[src/rtl/eth_mmio_arbiter_pkg.sv]
// Shared types and constants for the Ethernet MMIO round-robin arbiter.
package eth_mmio_arb_pkg;

  // Widest MMIO data path the command struct can carry; narrower builds zero-fill the top.
  localparam int unsigned MMIO_DW_MAX = 256;

  localparam logic [MMIO_DW_MAX-1:0] TIMEOUT_ERR_DATA = {4{64'hDEAD_DEAD_DEAD_DEAD}};

  typedef struct packed {
    logic                   we;
    logic [15:0]            addr;
    logic [1:0]             op_size;
    logic [MMIO_DW_MAX-1:0] wdata;
  } eth_mmio_cmd_s;

  function automatic int unsigned id_width(input int unsigned n);
    return (n <= 2) ? 1 : $clog2(n);
  endfunction

endpackage

[src/rtl/eth_mmio_arb_tag_fifo.sv]
// Requester-id FIFO for in-flight reads; push and pop may coincide, even when full.
module eth_mmio_arb_tag_fifo #(
  parameter int unsigned depth_p = 2,
  parameter int unsigned width_p = 1
) (
  input  logic               clk_i,
  input  logic               reset_n_i,
  input  logic               push_i,
  input  logic [width_p-1:0] data_i,
  input  logic               pop_i,
  output logic [width_p-1:0] head_o,
  output logic               full_o,
  output logic               empty_o
);

  localparam int unsigned ptr_w = (depth_p <= 2) ? 1 : $clog2(depth_p);
  localparam int unsigned cnt_w = $clog2(depth_p + 1);

  logic [width_p-1:0] mem [depth_p];
  logic [ptr_w-1:0]   wr_ptr, rd_ptr;
  logic [cnt_w-1:0]   cnt;
  logic               do_push, do_pop;

  assign full_o  = (cnt == cnt_w'(depth_p));
  assign empty_o = (cnt == '0);
  assign do_pop  = pop_i && !empty_o;
  assign do_push = push_i && (!full_o || do_pop);
  assign head_o  = mem[rd_ptr];

  function automatic logic [ptr_w-1:0] ptr_inc(input logic [ptr_w-1:0] p);
    return (p == ptr_w'(depth_p - 1)) ? '0 : p + ptr_w'(1);
  endfunction

  always_ff @(posedge clk_i or negedge reset_n_i) begin
    if (!reset_n_i) begin
      wr_ptr <= '0;
      rd_ptr <= '0;
      cnt    <= '0;
    end else begin
      if (do_push) wr_ptr <= ptr_inc(wr_ptr);
      if (do_pop)  rd_ptr <= ptr_inc(rd_ptr);
      case ({do_push, do_pop})
        2'b10:   cnt <= cnt + cnt_w'(1);
        2'b01:   cnt <= cnt - cnt_w'(1);
        default: ;
      endcase
    end
  end

  always_ff @(posedge clk_i) begin
    if (do_push) mem[wr_ptr] <= data_i;
  end

endmodule

[src/rtl/eth_mmio_arbiter.sv]
// Round-robin arbiter sharing the Ethernet controller MMIO port among num_req_p requesters.
// Define ETH_MMIO_ARB_TIMEOUT_EN to add the read-response watchdog.
module eth_mmio_arbiter
  import eth_mmio_arb_pkg::*;
#(
  parameter int unsigned num_req_p    = 2,
  parameter int unsigned axis_width_p = 64,
  parameter int unsigned max_outst_p  = 2,
  parameter int unsigned timeout_p    = 255
) (
  input  logic                              clk_i,
  input  logic                              reset_n_i,
  input  logic [num_req_p-1:0]              req_v_i,
  output logic [num_req_p-1:0]              req_ready_o,
  input  logic [num_req_p-1:0]              req_we_i,
  input  logic [num_req_p*16-1:0]           req_addr_i,
  input  logic [num_req_p*2-1:0]            req_op_size_i,
  input  logic [num_req_p*axis_width_p-1:0] req_wdata_i,
  output logic [axis_width_p-1:0]           resp_data_o,
  output logic [num_req_p-1:0]              resp_v_o,
  output logic                              resp_err_o,
  output logic [15:0]                       addr_o,
  output logic                              write_en_o,
  output logic                              read_en_o,
  output logic [1:0]                        op_size_o,
  output logic [axis_width_p-1:0]           write_data_o,
  input  logic [axis_width_p-1:0]           read_data_i,
  input  logic                              read_data_v_i
);

  localparam int unsigned id_w = id_width(num_req_p);

  logic [id_w-1:0]      rr_ptr, win_id, fifo_head;
  logic                 win_v, fifo_full, fifo_empty;
  logic                 pop_real, pop_any, to_fire;
  logic [num_req_p-1:0] eligible, head_onehot;
  eth_mmio_cmd_s        win_cmd;
  logic                 unused_wdata;

  assign pop_real = read_data_v_i && !fifo_empty;
  assign pop_any  = pop_real || to_fire;

  // A pop in this cycle frees a slot, so a read may still win against a full FIFO.
  always_comb begin
    eligible = '0;
    for (int i = 0; i < num_req_p; i++)
      eligible[i] = req_v_i[i] && (req_we_i[i] || !fifo_full || pop_any);
  end

  // Scan from farthest to nearest so the first eligible slot after rr_ptr wins.
  always_comb begin
    int unsigned j;
    j      = 0;
    win_v  = 1'b0;
    win_id = '0;
    for (int k = num_req_p - 1; k >= 0; k--) begin
      j = int'(rr_ptr) + k;
      if (j >= num_req_p) j = j - num_req_p;
      if (eligible[j]) begin
        win_v  = 1'b1;
        win_id = id_w'(j);
      end
    end
  end

  always_comb begin
    req_ready_o = '0;
    if (win_v && reset_n_i) req_ready_o[win_id] = 1'b1;
  end

  always_comb begin
    win_cmd                          = '0;
    win_cmd.we                       = req_we_i[win_id];
    win_cmd.addr                     = req_addr_i[win_id*16 +: 16];
    win_cmd.op_size                  = req_op_size_i[win_id*2 +: 2];
    win_cmd.wdata[axis_width_p-1:0]  = req_wdata_i[win_id*axis_width_p +: axis_width_p];
  end
  assign unused_wdata = ^win_cmd.wdata;

  always_ff @(posedge clk_i or negedge reset_n_i) begin
    if (!reset_n_i) begin
      rr_ptr       <= '0;
      addr_o       <= '0;
      op_size_o    <= '0;
      write_data_o <= '0;
      write_en_o   <= 1'b0;
      read_en_o    <= 1'b0;
    end else begin
      write_en_o <= win_v && win_cmd.we;
      read_en_o  <= win_v && !win_cmd.we;
      if (win_v) begin
        rr_ptr       <= (win_id == id_w'(num_req_p - 1)) ? '0 : win_id + id_w'(1);
        addr_o       <= win_cmd.addr;
        op_size_o    <= win_cmd.op_size;
        write_data_o <= win_cmd.wdata[axis_width_p-1:0];
      end
    end
  end

  eth_mmio_arb_tag_fifo #(
    .depth_p (max_outst_p),
    .width_p (id_w)
  ) u_tag_fifo (
    .clk_i     (clk_i),
    .reset_n_i (reset_n_i),
    .push_i    (win_v && !win_cmd.we),
    .data_i    (win_id),
    .pop_i     (pop_any),
    .head_o    (fifo_head),
    .full_o    (fifo_full),
    .empty_o   (fifo_empty)
  );

  always_comb begin
    head_onehot            = '0;
    head_onehot[fifo_head] = 1'b1;
  end

  always_ff @(posedge clk_i or negedge reset_n_i) begin
    if (!reset_n_i) begin
      resp_v_o    <= '0;
      resp_data_o <= '0;
    end else begin
      resp_v_o <= '0;
      if (pop_real) begin
        resp_v_o    <= head_onehot;
        resp_data_o <= read_data_i;
      end else if (to_fire) begin
        resp_v_o    <= head_onehot;
        resp_data_o <= TIMEOUT_ERR_DATA[axis_width_p-1:0];
      end
    end
  end

`ifdef ETH_MMIO_ARB_TIMEOUT_EN
  localparam int unsigned to_w = $clog2(timeout_p + 1);
  logic [to_w-1:0] wd_cnt;

  // Fires in the cycle the count would reach timeout_p; a real response wins that cycle.
  assign to_fire = !fifo_empty && !pop_real && (wd_cnt == to_w'(timeout_p - 1));

  always_ff @(posedge clk_i or negedge reset_n_i) begin
    if (!reset_n_i) begin
      wd_cnt     <= '0;
      resp_err_o <= 1'b0;
    end else begin
      resp_err_o <= to_fire;
      if (fifo_empty || pop_any) wd_cnt <= '0;
      else                       wd_cnt <= wd_cnt + to_w'(1);
    end
  end
`else
  localparam int unsigned unused_timeout = timeout_p;
  assign to_fire    = 1'b0;
  assign resp_err_o = 1'b0;
`endif

`ifndef SYNTHESIS
  always @(posedge clk_i) begin
    if (reset_n_i)
      assert (!(read_data_v_i && fifo_empty))
        else $warning("eth_mmio_arbiter: read response with no read outstanding, dropped");
  end
`endif

endmodule

[config.mk]
export PLATFORM = ihp-sg13g2
export DESIGN_NAME = eth_mmio_arbiter
export DESIGN_NICKNAME = d
export VERILOG_FILES = /design/src/rtl/eth_mmio_arbiter_pkg.sv /design/src/rtl/eth_mmio_arb_tag_fifo.sv /design/src/rtl/eth_mmio_arbiter.sv
export SDC_FILE = /design/constraint.sdc
export NUM_CORES = 1
export LEC_CHECK = 0
export BUFFER_PORTS_ARGS = -buffer_cell sg13g2_buf_1
export CAP_MARGIN = 10
export CORE_MARGIN = 17
export CORE_UTILIZATION = 50
export DETAILED_ROUTE_END_ITERATION = 10
export PLACE_DENSITY = 0.86
export SLEW_MARGIN = 30
export SYNTH_ARGS = -nofsm -noshare
export SYNTH_HDL_FRONTEND = slang
export SYNTH_SLANG_ARGS = --single-unit
[constraint.sdc]
create_clock -name clk_i -period 2.63 [get_ports clk_i]
set_clock_uncertainty 0.2 [all_clocks]
set_input_delay 0.1315 -clock clk_i [delete_from_list [all_inputs] [get_ports clk_i]]
set_output_delay 0.1315 -clock clk_i [all_outputs]
set_load 0.05 [all_outputs]
# [Word-level counts from Yosys, hierarchy flattened]
# Memory sizes are Yosys's and may differ from the RTL's.
# Index checks and enable logic that the tools add are counted.
[totals] ff_bits=155 latchBits=0 mem_bits_rw=2 rom_bits=0 input_bits=235 out_inout_bits=153 word_cells=79 mem_count=1
[classes] add_sub_neg=8 n_mul=0 div=0 order_cmp=8 n_eq_ne=3 n_shift=3 n_mux=25 n_bitwise=0 reduce_logical=20
[mem_list] name="u_tag_fifo.mem" depth=2 word_bits=1 rd=1 rd_clocked_by_memory_dff=0 wr=1 line="eth_mmio_arb_tag_fifo.sv:19" rtl="logic [width_p-1:0] mem [depth_p];"
[ops] operator="variable part select 128 x 8 -> 64 bit" count=1
[ops] operator="less-than comparator 32 x 2 -> 1 bit, second input constant" count=2
[ops] operator="2-to-1 mux 32 bit" count=2
[ops] operator="2-to-1 mux 64 bit" count=1
[ops] operator="variable part select 32 x 6 -> 16 bit" count=1
[ops] operator="2-to-1 mux 1 bit" count=17
[ops] operator="logical AND 1 bit" count=10
[ops] operator="logical OR 1 bit" count=5
[ops] operator="== test 2 bit, second input constant" count=2
[ops] operator="less-than comparator 1 x 2 -> 1 bit, second input constant" count=2
[ops] operator="2-to-1 mux 2 bit" count=2
[ops] operator="case mux 2 bit (2 select lines)" count=1
[ops] operator="variable part select 4 x 3 -> 2 bit" count=1
[ops] operator="adder 1 bit, second input constant" count=3
[ops] operator="logical NOT 1 bit" count=3
[ops] operator="subtractor 1 x 2 -> 3 bit, second input constant" count=1
[ops] operator="subtractor 2 x 2 -> 3 bit, second input constant" count=1
[ops] operator="adder 1 x 1 -> 2 bit, second input constant" count=1
[ops] operator="adder 2 x 1 -> 2 bit, second input constant" count=1
[ops] operator="demux 1 bit (select 1 bit)" count=2
[ops] operator="== test 2 x 1 -> 1 bit, second input constant" count=1
[ops] operator=">= comparator 1 bit, second input constant" count=2
[ops] operator=">= comparator 1 x 2 -> 1 bit, second input constant" count=1
[ops] operator=">= comparator 2 bit, second input constant" count=1
[ops] operator="3 further kinds" count=3

# [Depth between registers and ports, before layout]
# Gate-level depths: netlist (run 1).
[depth] depth_word=16 depth_mapped=8 ltp_nobuf=4

# [By module]
# From an unflattened synthesis (run 1), not the netlist that was laid out.
[unflattened] cells_unflattened=647 area_unflattened_um2=12940.2
[by_module_without_submodules] mod="eth_mmio_arbiter" n_inst=1 cells_per_inst=615 area_per_inst_um2=12365.1 seq_area_each_um2=7397.3
[by_module_without_submodules] mod="eth_mmio_arb_tag_fifo" n_inst=1 cells_per_inst=32 area_per_inst_um2=575.1 seq_area_each_um2=293.9

# [Least setup slack after synthesis (run 1)]
# OpenSTA, ideal clock, no wires.
[synth_path] kind="flip-flop to output port" start="reg u_tag_fifo.cnt[1]" end="out req_ready_o[0]" arrival_ns=1.207 t_required_ns=2.299 slack_ns=1.092 path_stages_with_launch=7 path_buffers=3 path_cell_list="dfrbpq_1 -> buf_8 -> nor2b_1 -> a21oi_1 -> buf_4 -> buf_2 -> nor3_1"
[synth_via] elab_chain_len=14 elab_cells_between_ends=26 classes_between="order compare (2); eq/ne (1); mux (11); reduce/logical (12)"
[synth_lines] element="from (decl)" line="eth_mmio_arb_tag_fifo.sv:21" rtl="logic [cnt_w-1:0] cnt;"
[synth_lines] element="from (signal assigned)" line="eth_mmio_arb_tag_fifo.sv:43" rtl="2'b10: cnt <= cnt + cnt_w'(1);"
[synth_lines] element="from (signal assigned)" line="eth_mmio_arb_tag_fifo.sv:44" rtl="2'b01: cnt <= cnt - cnt_w'(1);"
[synth_lines] element="== test 2 bit or logical NOT 2 bit (tied branches)" line="eth_mmio_arb_tag_fifo.sv:24, eth_mmio_arb_tag_fifo.sv:25"
[synth_lines] element="logical NOT 1 bit, on equally long branches" line="eth_mmio_arbiter.sv:47, eth_mmio_arbiter.sv:40"
[synth_lines] element="logical OR 1 bit or logical AND 1 bit (tied branches)" line="eth_mmio_arbiter.sv:47, eth_mmio_arbiter.sv:40"
[synth_lines] element="logical OR 1 bit" line="eth_mmio_arbiter.sv:47" rtl="eligible[i] = req_v_i[i] && (req_we_i[i] || !fifo_full || pop_any);"
[synth_lines] element="logical AND 1 bit" line="eth_mmio_arbiter.sv:47"
[synth_lines] element="2-to-1 mux 1 bit (implied by the code) (2 in series)" line="eth_mmio_arbiter.sv:59" rtl="if (eligible[j]) begin"
[synth_lines] element="2-to-1 mux 1 bit (2 in series)" line="eth_mmio_arbiter.sv:59"
[synth_lines] element="less-than comparator 1 x 2 -> 1 bit (implied by the code) or >= comparator 1 bit (tied branches)" line="eth_mmio_arbiter.sv:68" rtl="if (win_v && reset_n_i) req_ready_o[win_id] = 1'b1;"
[synth_lines] element="logical AND 1 bit (implied by the code)" line="eth_mmio_arbiter.sv:68"
[synth_lines] element="2-to-1 mux 1 bit (implied by the code)" line="eth_mmio_arbiter.sv:68"
[synth_lines] element="demux 1 bit (select 1 bit)" line="eth_mmio_arbiter.sv:68"
[synth_lines] element="2-to-1 mux 2 bit (*)" line="eth_mmio_arbiter.sv:68"
[synth_lines] element="to (decl)" line="eth_mmio_arbiter.sv:14" rtl="output logic [num_req_p-1:0] req_ready_o,"
# Every way passes the cells marked *; elsewhere a longest branch is shown, timed or not. The select of a mux whose other input is x is not followed.

# [Worst setup path in the final report (run 1)]
[layout_path] start="in read_data_v_i" end="reg write_data_o[25]"
[layout_via] elab_chain_len=8 elab_cells_between_ends=14 classes_between="shift (1); mux (8); reduce/logical (5)"
[layout_lines] element="from (decl)" line="eth_mmio_arbiter.sv:28" rtl="input logic read_data_v_i"
[layout_lines] element="logical AND 1 bit (*)" line="eth_mmio_arbiter.sv:40" rtl="assign pop_real = read_data_v_i && !fifo_empty;"
[layout_lines] element="logical OR 1 bit" line="eth_mmio_arbiter.sv:47"
[layout_lines] element="logical AND 1 bit" line="eth_mmio_arbiter.sv:47"
[layout_lines] element="2-to-1 mux 1 bit (implied by the code) (2 in series)" line="eth_mmio_arbiter.sv:59"
[layout_lines] element="2-to-1 mux 1 bit (2 in series)" line="eth_mmio_arbiter.sv:59"
[layout_lines] element="variable part select 128 x 8 -> 64 bit" line="eth_mmio_arbiter.sv:76" rtl="win_cmd.wdata[axis_width_p-1:0] = req_wdata_i[win_id*axis_width_p +: axis_width_p];"
[layout_lines] element="to (signal assigned)" line="eth_mmio_arbiter.sv:95" rtl="write_data_o <= win_cmd.wdata[axis_width_p-1:0];"
[layout_lines] element="to (decl)" line="eth_mmio_arbiter.sv:26" rtl="output logic [axis_width_p-1:0] write_data_o,"
# Marked as above.
# A chain may end at the register's enable or synchronous reset.

==> impl_results.md, run 1 <==
- Status: finished with violations
- Failing checks: fanout limit
- P per Cell Area: 478 mW/mm2
- Static leakage: 524 nW
- Slew @ Worst Pin: 0.425 ns
- Filler cells: 741
- Starting Density: 50.8%
- TAP cells: 0
- Wirelength per Cell: 33.6 um
- Clock transition at the registers of the reported paths: 0.03 ns
- Worst Hold Class: in -> reg
- Std-Cell Core Area: 0.0255 mm2
- DRT antenna net count: 0
- I/O pin total: 388
- Critical Path Fanout Max: 8
- Crit path kind: in -> reg
- Post-synth top flop: dfrbpq_1
- Routed vias: 8395
- Sequential area share after synthesis: 59.5%
- DRC: 0
- Ys Warns: 1
- Final setup fails: 0
- Die X: 195 um
- Max-fanout violation count: 1
- CTS tree: done
- Max-Cap Viols: 0
- Worst endpoint data arrival time: ~2.3 ns
- Worst stage delay on the critical path: 0.42 ns
- Leading post-synthesis cells by cell area: dfrbpq_1, mux2_1, a221oi_1
- Area added between synthesis and finish: 62.7%
- R2R cell count: 8
- Tot Pwr: 0.0101 W
- Ant diodes: 0
- Final max-slew violation count: 0
- Initial antenna violation count: 0
- Hold path startpoint: req_v_i[1]
- Hold Path Depth: 4
- R2r startpoint: u_tag_fifo.cnt[0]
- Slowest cell on the critical path: dlygate4sd3_1
- First-pass GRT wire length: 67.6 mm
- Tmin final: 2.26 ns
- Top-area cell type share of the netlist area: 59.5%
- Gpl congestion: 0.628
- Die Area: 0.0380 mm2
- Final Hold Fails: 0
- CTS Buf Count: 49
- Routed wl Metal4: 4.16 mm
- Worst VDD drop: 0.00650 V
- RSZ-0062 raised after global routing: false
- Rel. slew slack: 83.0%
- H-tree levels: 5
- Synth cell types: 27
- Dpl cell area: 0.0157 mm2
- Worst r2r dst: write_data_o[25]
- Crit-path cells: dlygate4sd3_1 > buf_1 > or2_1 > or2_1 > a221oi_1 > buf_1 > buf_1 > buf_1 > a221oi_1 > dlygate4sd3_1
- FF+latch count, synth: about 160
- Worst hold slack: 0.0159 ns
- Syn Area/Cell: 19.7 um2
- Setup crit end kind: register
- Setup TNS: 0 ns
- Clock Path Buffers: 3
- Final WL: 46.1 mm
- # clock sinks: 157
- Synth cell count leaders: inv_1, dfrbpq_1, nor3_1
- Clk Latency, worst-skew pair: 0.36 ns
- Critical Path RT: 2.67 ns
- Wl on Metal2: 22.9 mm
- Max Clk Rate: 442 MHz
- PortBufs: around 390
- Total GRT Usage: 15.8%
- Hold path endpoint: read_en_o
- Metal3 Wirelength: 18.9 mm
- Worst Setup Start Kind: input pin
- Pin count of the biggest net entering global routing: 17
- Dpl hpwl: between 20 and 30 mm
- Die Span Y: 195 um
- Most frequent cell after synthesis: inv_1
- Total grt overflow: 0
- Finished Cell Area: 0.0210 mm2
- Syn Std Cell Area: 0.0129 mm2
- Nets: around 1600
- Most used cell, CP: buf_1
- Vias/cell: 6.13
- Synth area leader: dfrbpq_1
- Router iterations before antenna repair: 5
- Iter 0 DRT Violations: approximately 900
- Period utilisation layout: a little under nine tenths
- Row cnt: 42
- Share of layout cells above drive strength 1: 3.87%
- Syn Inst Count: 655
- R2R setup slack: 0.41 ns
- Vias in the first global route: roughly 8300
- Clk Tree Root Cell: buf_8
per-layer routing:
layer | global-route usage, % | share of wire (%) | vias up
Metal5 | 0 | 0.29 | -
Metal1 | - | - | 3777
Metal3 | 22.6 | 41 | 598
Metal2 | 40.8 | 50 | 4005
Metal4 | 2.08 | 9.0 | 15
power by group:
part / total (W) / internal, W / switching, W
Clock: 0.00263 / 0.00181 / 0.000829
Combinational: 0.00298 / 0.00104 / 0.00194
Sequential: 0.00445 / 0.00415 / 0.000301
registers in the layout, summed over array words and instances (netlist names):
name	flops
rr_ptr	1
resp_data_o	64
write_data_o	64
u_tag_fifo.mem	2
read_en_o	1
resp_v_o	2
addr_o	16
u_tag_fifo.wr_ptr	1
u_tag_fifo.cnt	2
op_size_o	2
u_tag_fifo.rd_ptr	1
write_en_o	1
critical path, delay by kind of cell:
family	cells	cell delay [ns]
and+or+nand+nor	2	0.26
buffers and inverters	6	1.58
AOI/OAI and AO/OA	2	0.35
final cells by class:
cell class / count / area [um2] / area share (%)
clock inverter: 3 / 16.3 / 0.0776
timing repair buffer: 713 / 7300 / 34.7
clock buffer: 49 / 1500 / 7.15
multi-input combinational: 275 / 3580 / 17.0
inverter: 170 / 925 / 4.40
sequential: 157 / 7690 / 36.6
tie: 3 / 21.8 / 0.104
cells by family after synthesis:
group           after synthesis  synth area share, %
buf+inv                     221                 12.7
flops                       157                 59.5
simple gates                111                 7.77
compound gates               94                 10.1
mux                          68                 9.54
xor+xnor                      2                0.225
other cells                   2                0.112
placed cells by master (no fill, tap or decap), drive strengths merged, types with 3 or more instances in the layout:
cell type | Yosys | routed
nor2 | 5 | 5
dlygate4sd3 | 0 | 233
nor2b | 6 | 6
nand2 | 4 | 4
o21ai | 3 | 3
a21oi | 5 | 5
or2 | 3 | 3
dfrbpq | 157 | 157
inv | 170 | 173
a221oi | 83 | 83
nor3 | 85 | 85
buf | 51 | 529
a22oi | 3 | 3
mux2 | 68 | 68
worst max path at each step:
stage	to	from	slack [ns]	cells after the start
6_report	write_data_o[25]	read_data_v_i	0.37	10
3_5_place_dp	write_data_o[23]	read_data_v_i	0.81	8
5_1_grt	write_data_o[25]	read_data_v_i	0.20	10
4_1_cts	write_data_o[23]	u_tag_fifo.cnt[0]	0.44	8
3_3_place_gp	write_data_o[26]	read_data_v_i	0.87	8
2_1_floorplan	req_ready_o[0]	u_tag_fifo.cnt[1]	1.09	6
what timing repair did:
action                    in CTS  in global routing
setup buffers                  0                  0
resized for setup              0                  0
hold endpoints to repair     151                  3
hold buffers                 228                  5
metrics by stage:
| step | setup slack, ns | utilization, % | std cells |
|---|---|---|---|
| 6_report | 0.366 | 82.6 | 1370 |
| 5_1_grt | 0.203 | 82.6 | 1370 |
| 4_1_cts | 0.435 | 82.3 | 1365 |
| 3_5_place_dp | 0.813 | 61.7 | 1085 |
| 3_3_place_gp | 0.872 | 61.7 | 1085 |
| 2_1_floorplan | 1.09 | - | 656 |
(Power assumes the default switching activity.)
==> inputs of run 2 (changes only) <==
==> constraint.sdc (replaced) <==
create_clock -name clk_i -period 2.63 [get_ports clk_i]
set_clock_uncertainty 0.2 [all_clocks]
set_input_delay 0.263 -clock clk_i [delete_from_list [all_inputs] [get_ports clk_i]]
set_output_delay 0.263 -clock clk_i [all_outputs]
set_load 0.05 [all_outputs]
==> run 2 against run 1 <==
The flow still finishes with violations (fanout limit). Flip-flop and latch count is the same. Largest power group unchanged. Clock power is essentially flat. Worst hold slack lost 0.013 ns. Clock-buffer cell count is the same. Utilization grew 0.12 points. Sequential share of layout area shrank 0.053 points. Sequential power is essentially flat. Final cell count grew 0.22%.
==> impl_results.md, run 2 (same netlist as run 1, synthesis figures left out) <==
- Final max-slew violation count: 0
- Utilization after layout: 82.8%
- CTS Buf Count: 49
- Sw Pwr: 0.00308 W
- Max-fanout violation count: 1
- Tmin final: 2.40 ns
- Vias in the first global route: about 8600
- Crit path kind: in -> reg
- Share of layout cells above drive strength 1: 4.15%
- Post-Layout Cell Count: 1373
- P per Cell Area: 479 mW/mm2
- Largest regs: resp_data_o: 64 flops, write_data_o: 64 flops, addr_o: 16 flops
- Clk Tree Root Cell: buf_8
- H-tree levels: 5
- Initial antenna violation count: 0
- Clk Latency, worst-skew pair: 0.36 ns
- Post_cts resized: 0
- Combinational fraction of design power: 29.7%
- Row cnt: 42
- Rel. slew slack: 76.7%
- Worst stage delay on the critical path: 0.41 ns
- Most common cell after layout, fill and taps aside: buf_1
- Slowest cell on the critical path: dlygate4sd3_1
- Area added between synthesis and finish: 62.9%
- Worst Hold Class: in -> reg
- Setup WS pre-CTS: 0.635 ns
- Crit-path cells: dlygate4sd3_1 > buf_1 > or2_1 > or2_1 > a221oi_1 > buf_2 > buf_1 > buf_1 > buf_1 > a221oi_1 > dlygate4sd3_1
- Status: finished with violations
- Final Hold Fails: 0
- Slew @ Worst Pin: slightly below 0.6 ns
- PortBufs: 386
- Setup TNS: 0 ns
- Ant diodes: 0
- Worst Setup Start Kind: input pin
- Top delay family on crit path: buffers and inverters
- Clock Path Buffers: 3
- I/O pin total: 388
- Die X: 195 um
- Die Area: 0.0380 mm2
- Fin worst setup slack: 0.228 ns
- Commonest non-fill, non-tap cells in the layout: buf_1, dlygate4sd3_1, inv_1
- Hold-fix buffers, CTS: 230
- Pin count of the biggest net entering global routing: 17
- # clock sinks: 157
- Worst endpoint data arrival time: 2.44 ns
- TAP cells: 0
- Die Span Y: 195 um
- Std-Cell Core Area: 0.0255 mm2
- Gpl congestion: 0.625
- Total grt overflow: 0
- R2r startpoint: u_tag_fifo.cnt[0]
- Clock network power share: 26.0%
- Seq pwr share: around 44%
- Max-Cap Viols: 0
- Tot Pwr: 0.0101 W
- Critical Path RT: 2.67 ns
- Pint: 0.00700 W
- Routed vias: 8422
- Worst VDD drop: 0.00317 V
- Final WL: 47.2 mm
- RSZ-0062 raised after global routing: false
- Total GRT Usage: 16.4%
- Dpl hpwl: 27.3 mm
- Final setup fails: 0
- Wirelength per Cell: 34.4 um
- Most used cell, CP: buf_1
- CP Buf/Inv Count: 7
- First-pass GRT wire length: ~70 mm
- DRC: 0
- Iter 0 DRT Violations: 743
- Hold path startpoint: read_data_v_i
- Switching fraction of total power: between 30% and 40%
- Period utilisation layout: 91.3%
- Clock transition at the registers of the reported paths: 0.03 ns
- Setup bufs post-CTS: 0
- Placed cell count: 1091
- Static leakage: 521 nW
- Setup crit end kind: register
- Vias/cell: 6.13
- Max Clk Rate: 416 MHz
- Failing checks: fanout limit
- CTS tree: done
- Starting Density: 50.8%
- DRT antenna net count: 0
- Router iterations before antenna repair: 6
- Critical Path Fanout Max: 8
- Nets: 1607
- Setup crit start: req_we_i[0]
## run 2: cell count changes in the layout (fill, tap and decap cells not counted)
cell / change
buf_1: +2
buf_8: +2
buf_2: +2
dlygate4sd3_1: -3
## run 2: worst paths after layout
path	cells after the start	to	slack, ns
worst max-delay path	11	write_data_o[26]	0.23
worst min-delay path	3	u_tag_fifo.cnt[0]	0.003
worst max register to register	9	write_data_o[26]	0.34
worst min register to register	1	u_tag_fifo.rd_ptr	0.10
max in group asynchronous	4	resp_data_o[18]	1.34
min in group asynchronous	2	write_data_o[58]	0.20
## run 2: area by class of cell
class | count | area, um2
clock inverters | 3 | 16.3
flip-flops and latches | 157 | 7690
fillers | 735 | 4390
tie cells | 3 | 21.8
clock buffers | 49 | 1500
multi-input cells | 275 | 3580
repair buffers | 716 | 7330
inverters | 170 | 925
## run 2: worst register-to-register path: stages, from the launching register on
cell and delay, ns:
dfrbpq_1 0.23, nand2b_2 0.15, or2_1 0.13, a221oi_1 0.15, buf_2 0.17, buf_1 0.19, buf_1 0.20, buf_1 0.21
a221oi_1 0.13, dlygate4sd3_1 0.41
## run 2: stage by stage
step	area (um2)	hold WS (ns)
floorplan	12900	0.0682
global placement	15800	0.0846
detailed placement	15800	0.0877
CTS	21100	-0.0199
global route	21100	0.0197
finish	21100	0.00312
## run 2: power by group through the flow
stage	combinational, W	clock, W	sequential, W
detailed placement	0.00250	0	0.00441
CTS	0.00287	0.00261	0.00441
finish	0.00300	0.00262	0.00446
global route	0.00312	0.00275	0.00450
floorplan	0.000733	0	0.00549
global placement	0.00247	0	0.00437
## run 2: layer usage
layer,track usage [%],up-vias,routed length (um)
Metal3,23.1,610,19200
Metal2,41.8,4012,23400
Metal4,3.23,20,4460
Metal1,-,3780,-
Metal5,0,-,108
==> inputs of run 3 (changes only) <==
- CTS_BUF_LIST: unset -> sg13g2_buf_8
- RECOVER_POWER: unset -> 50
- TNS_END_PERCENT: unset -> 30
==> run 3 against run 2 <==
The run still ends with fanout limit unresolved. Combinational power about the same. Sequential power about the same. Die area unchanged. Maximum frequency down 2.6%. Wire length down 1.9%. Clock power down 19%. Clock-buffer cell count unchanged. Flip-flop and latch count unchanged. Via count down 1.2%. Critical path depth unchanged. Worst setup slack worse by 0.064 ns. Final cell count down 0.22%. Largest power group unchanged.
==> impl_results.md, run 3 (same netlist as run 1, synthesis figures left out) <==
- # clock sinks: 157
- Row cnt: 42
- Tmin final: ~2.5 ns
- Switching fraction of total power: 31.3%
- RSZ-0062 raised after global routing: false
- Die X: about 190 um
- Initial antenna violation count: 0
- Worst Hold Class: in -> reg
- Slew @ Worst Pin: ~0.57 ns
- Max-fanout violation count: 1
- Routed vias: 8323
- PortBufs: 386
- Final Hold Fails: 0
- CTS tree: done
- Total GRT Usage: 16.0%
- CTS Buf Count: 49
- Std-Cell Core Area: 0.0255 mm2
- Critical Path Fanout Max: 8
- DRT antenna net count: 0
- Router iterations before antenna repair: 5
- Worst Setup Start Kind: input pin
- Filler cells: 778
- Most common cell after layout, fill and taps aside: buf_1
- Iter 0 DRT Violations: 829
- Sw Pwr: about 0.003 W
- First-pass GRT wire length: 68.7 mm
- Largest regs: resp_data_o: 64 flops, write_data_o: 64 flops, addr_o: 16 flops
- Clock network power share: 22.1%
- Wirelength per Cell: 33.8 um
- Clk Latency, worst-skew pair: 0.30 ns
- Setup bufs post-CTS: 0
- Seq pwr share: 46.6%
- Total grt overflow: 0
- Final setup fails: 0
- Vias in the first global route: 8464
- Final WL: about 46 mm
- Nets: ~1600
- Critical Path RT: 2.61 ns
- Hold path startpoint: req_wdata_i[2]
- TAP cells: 0
- Die Area: 0.0380 mm2
- Combinational fraction of design power: 31.3%
- Static leakage: 531 nW
- Share of layout cells above drive strength 1: 4.09%
- Max-Cap Viols: 0
- Clock Path Buffers: 3
- I/O pin total: 388
- Post_cts resized: 0
- H-tree levels: 5
- Period utilisation layout: 93.8%
- Pin count of the biggest net entering global routing: 17
- Gpl congestion: roughly 0.62
- Dpl hpwl: 27.3 mm
- Status: finished with violations
- Ant diodes: 0
- R2r startpoint: u_tag_fifo.cnt[0]
- Tot Pwr: approximately 0.0095 W
- Rel. slew slack: approximately 77%
- Final max-slew violation count: 0
- Area added between synthesis and finish: 59.8%
- P per Cell Area: 462 mW/mm2
- Max Clk Rate: slightly above 400 MHz
- DRC: 0
- Starting Density: between 50 and 60%
- Setup TNS: 0 ns
- Die Span Y: 195 um
- Worst VDD drop: 0.00540 V
- Clk Tree Root Cell: buf_8
- Failing checks: fanout limit
- Setup crit end kind: register
- Vias/cell: around 6
- Commonest non-fill, non-tap cells in the layout: buf_1, dlygate4sd3_1, inv_1
- Pint: roughly 0.0066 W
- Area occupied by multi-input gates: 0.00358 mm2
- Clock transition at the registers of the reported paths: 0.03 ns
- Worst endpoint data arrival time: approximately 2.4 ns
- Setup crit start: req_we_i[0]
- Flip-flop and latch area: 0.00769 mm2
- Crit path kind: in -> reg
-- run 3: final cells by class --
class | instances | share of cell area [%]
Inverter | 170 | 4.48
Clock buffer | 49 | 5.59
Sequential cell | 157 | 37.2
Timing Repair Buffer | 713 | 35.2
Clock inverter | 3 | 0.0790
Multi-Input combinational cell | 275 | 17.3
Tie cell | 3 | 0.105
-- run 3: layer usage --
metal,GRT usage (%),vias to the layer above,wire [um]
Metal5,0,-,77
Metal1,-,3777,-
Metal2,40.9,3952,22600
Metal4,2.87,13,4640
Metal3,22.8,581,19000
-- run 3: stage by stage --
| step | util (%) | hold WS (ns) | instances | area [um2] | setup slack (ns) |
|---|---|---|---|---|---|
| floorplan | - | 0.0682 | 656 | 12900 | 0.904 |
| global placement | 62.0 | 0.0846 | 1091 | 15800 | 0.693 |
| detailed placement | 62.0 | 0.0877 | 1091 | 15800 | 0.635 |
| CTS | 81.1 | 0.000364 | 1368 | 20600 | 0.215 |
| global route | 81.2 | 0.00587 | 1370 | 20700 | 0.0462 |
| finish | 81.2 | 0.0173 | 1370 | 20700 | 0.164 |
-- run 3: power by group through the flow --
| stage | logic (W) | clock network, W | registers (W) |
|---|---|---|---|
| after global routing | 0.00310 | 0.00222 | 0.00449 |
| after global placement | 0.00247 | 0 | 0.00437 |
| after CTS | 0.00285 | 0.00208 | 0.00440 |
| after detailed placement | 0.00250 | 0 | 0.00441 |
| after floorplan | 0.000733 | 0 | 0.00549 |
| final | 0.00298 | 0.00211 | 0.00445 |
-- run 3: worst max-delay path, stage by stage --
cell and delay (ns):
dlygate4sd3_1 0.38, buf_1 0.11, or2_1 0.12, or2_1 0.11
a221oi_1 0.15, buf_1 0.18, buf_1 0.17, buf_1 0.17
buf_1 0.21, a221oi_1 0.15, dlygate4sd3_1 0.42
-- run 3: path summary, 6_finish.rpt --
check / endpoint / slack, ns / cells after the start
min: write_data_o[2] / 0.02 / 3
min reg2reg: u_tag_fifo.rd_ptr / 0.10 / 1
max: write_data_o[58] / 0.16 / 11
min in group asynchronous: write_data_o[58] / 0.27 / 2
max in group asynchronous: resp_data_o[18] / 1.24 / 4
max reg2reg: write_data_o[58] / 0.35 / 9
-- run 3: repair_timing --
item | in CTS | in global routing
hold buffers | 225 | 2
hold endpoints to repair | 147 | 2
setup endpoints to repair | 0 | 0
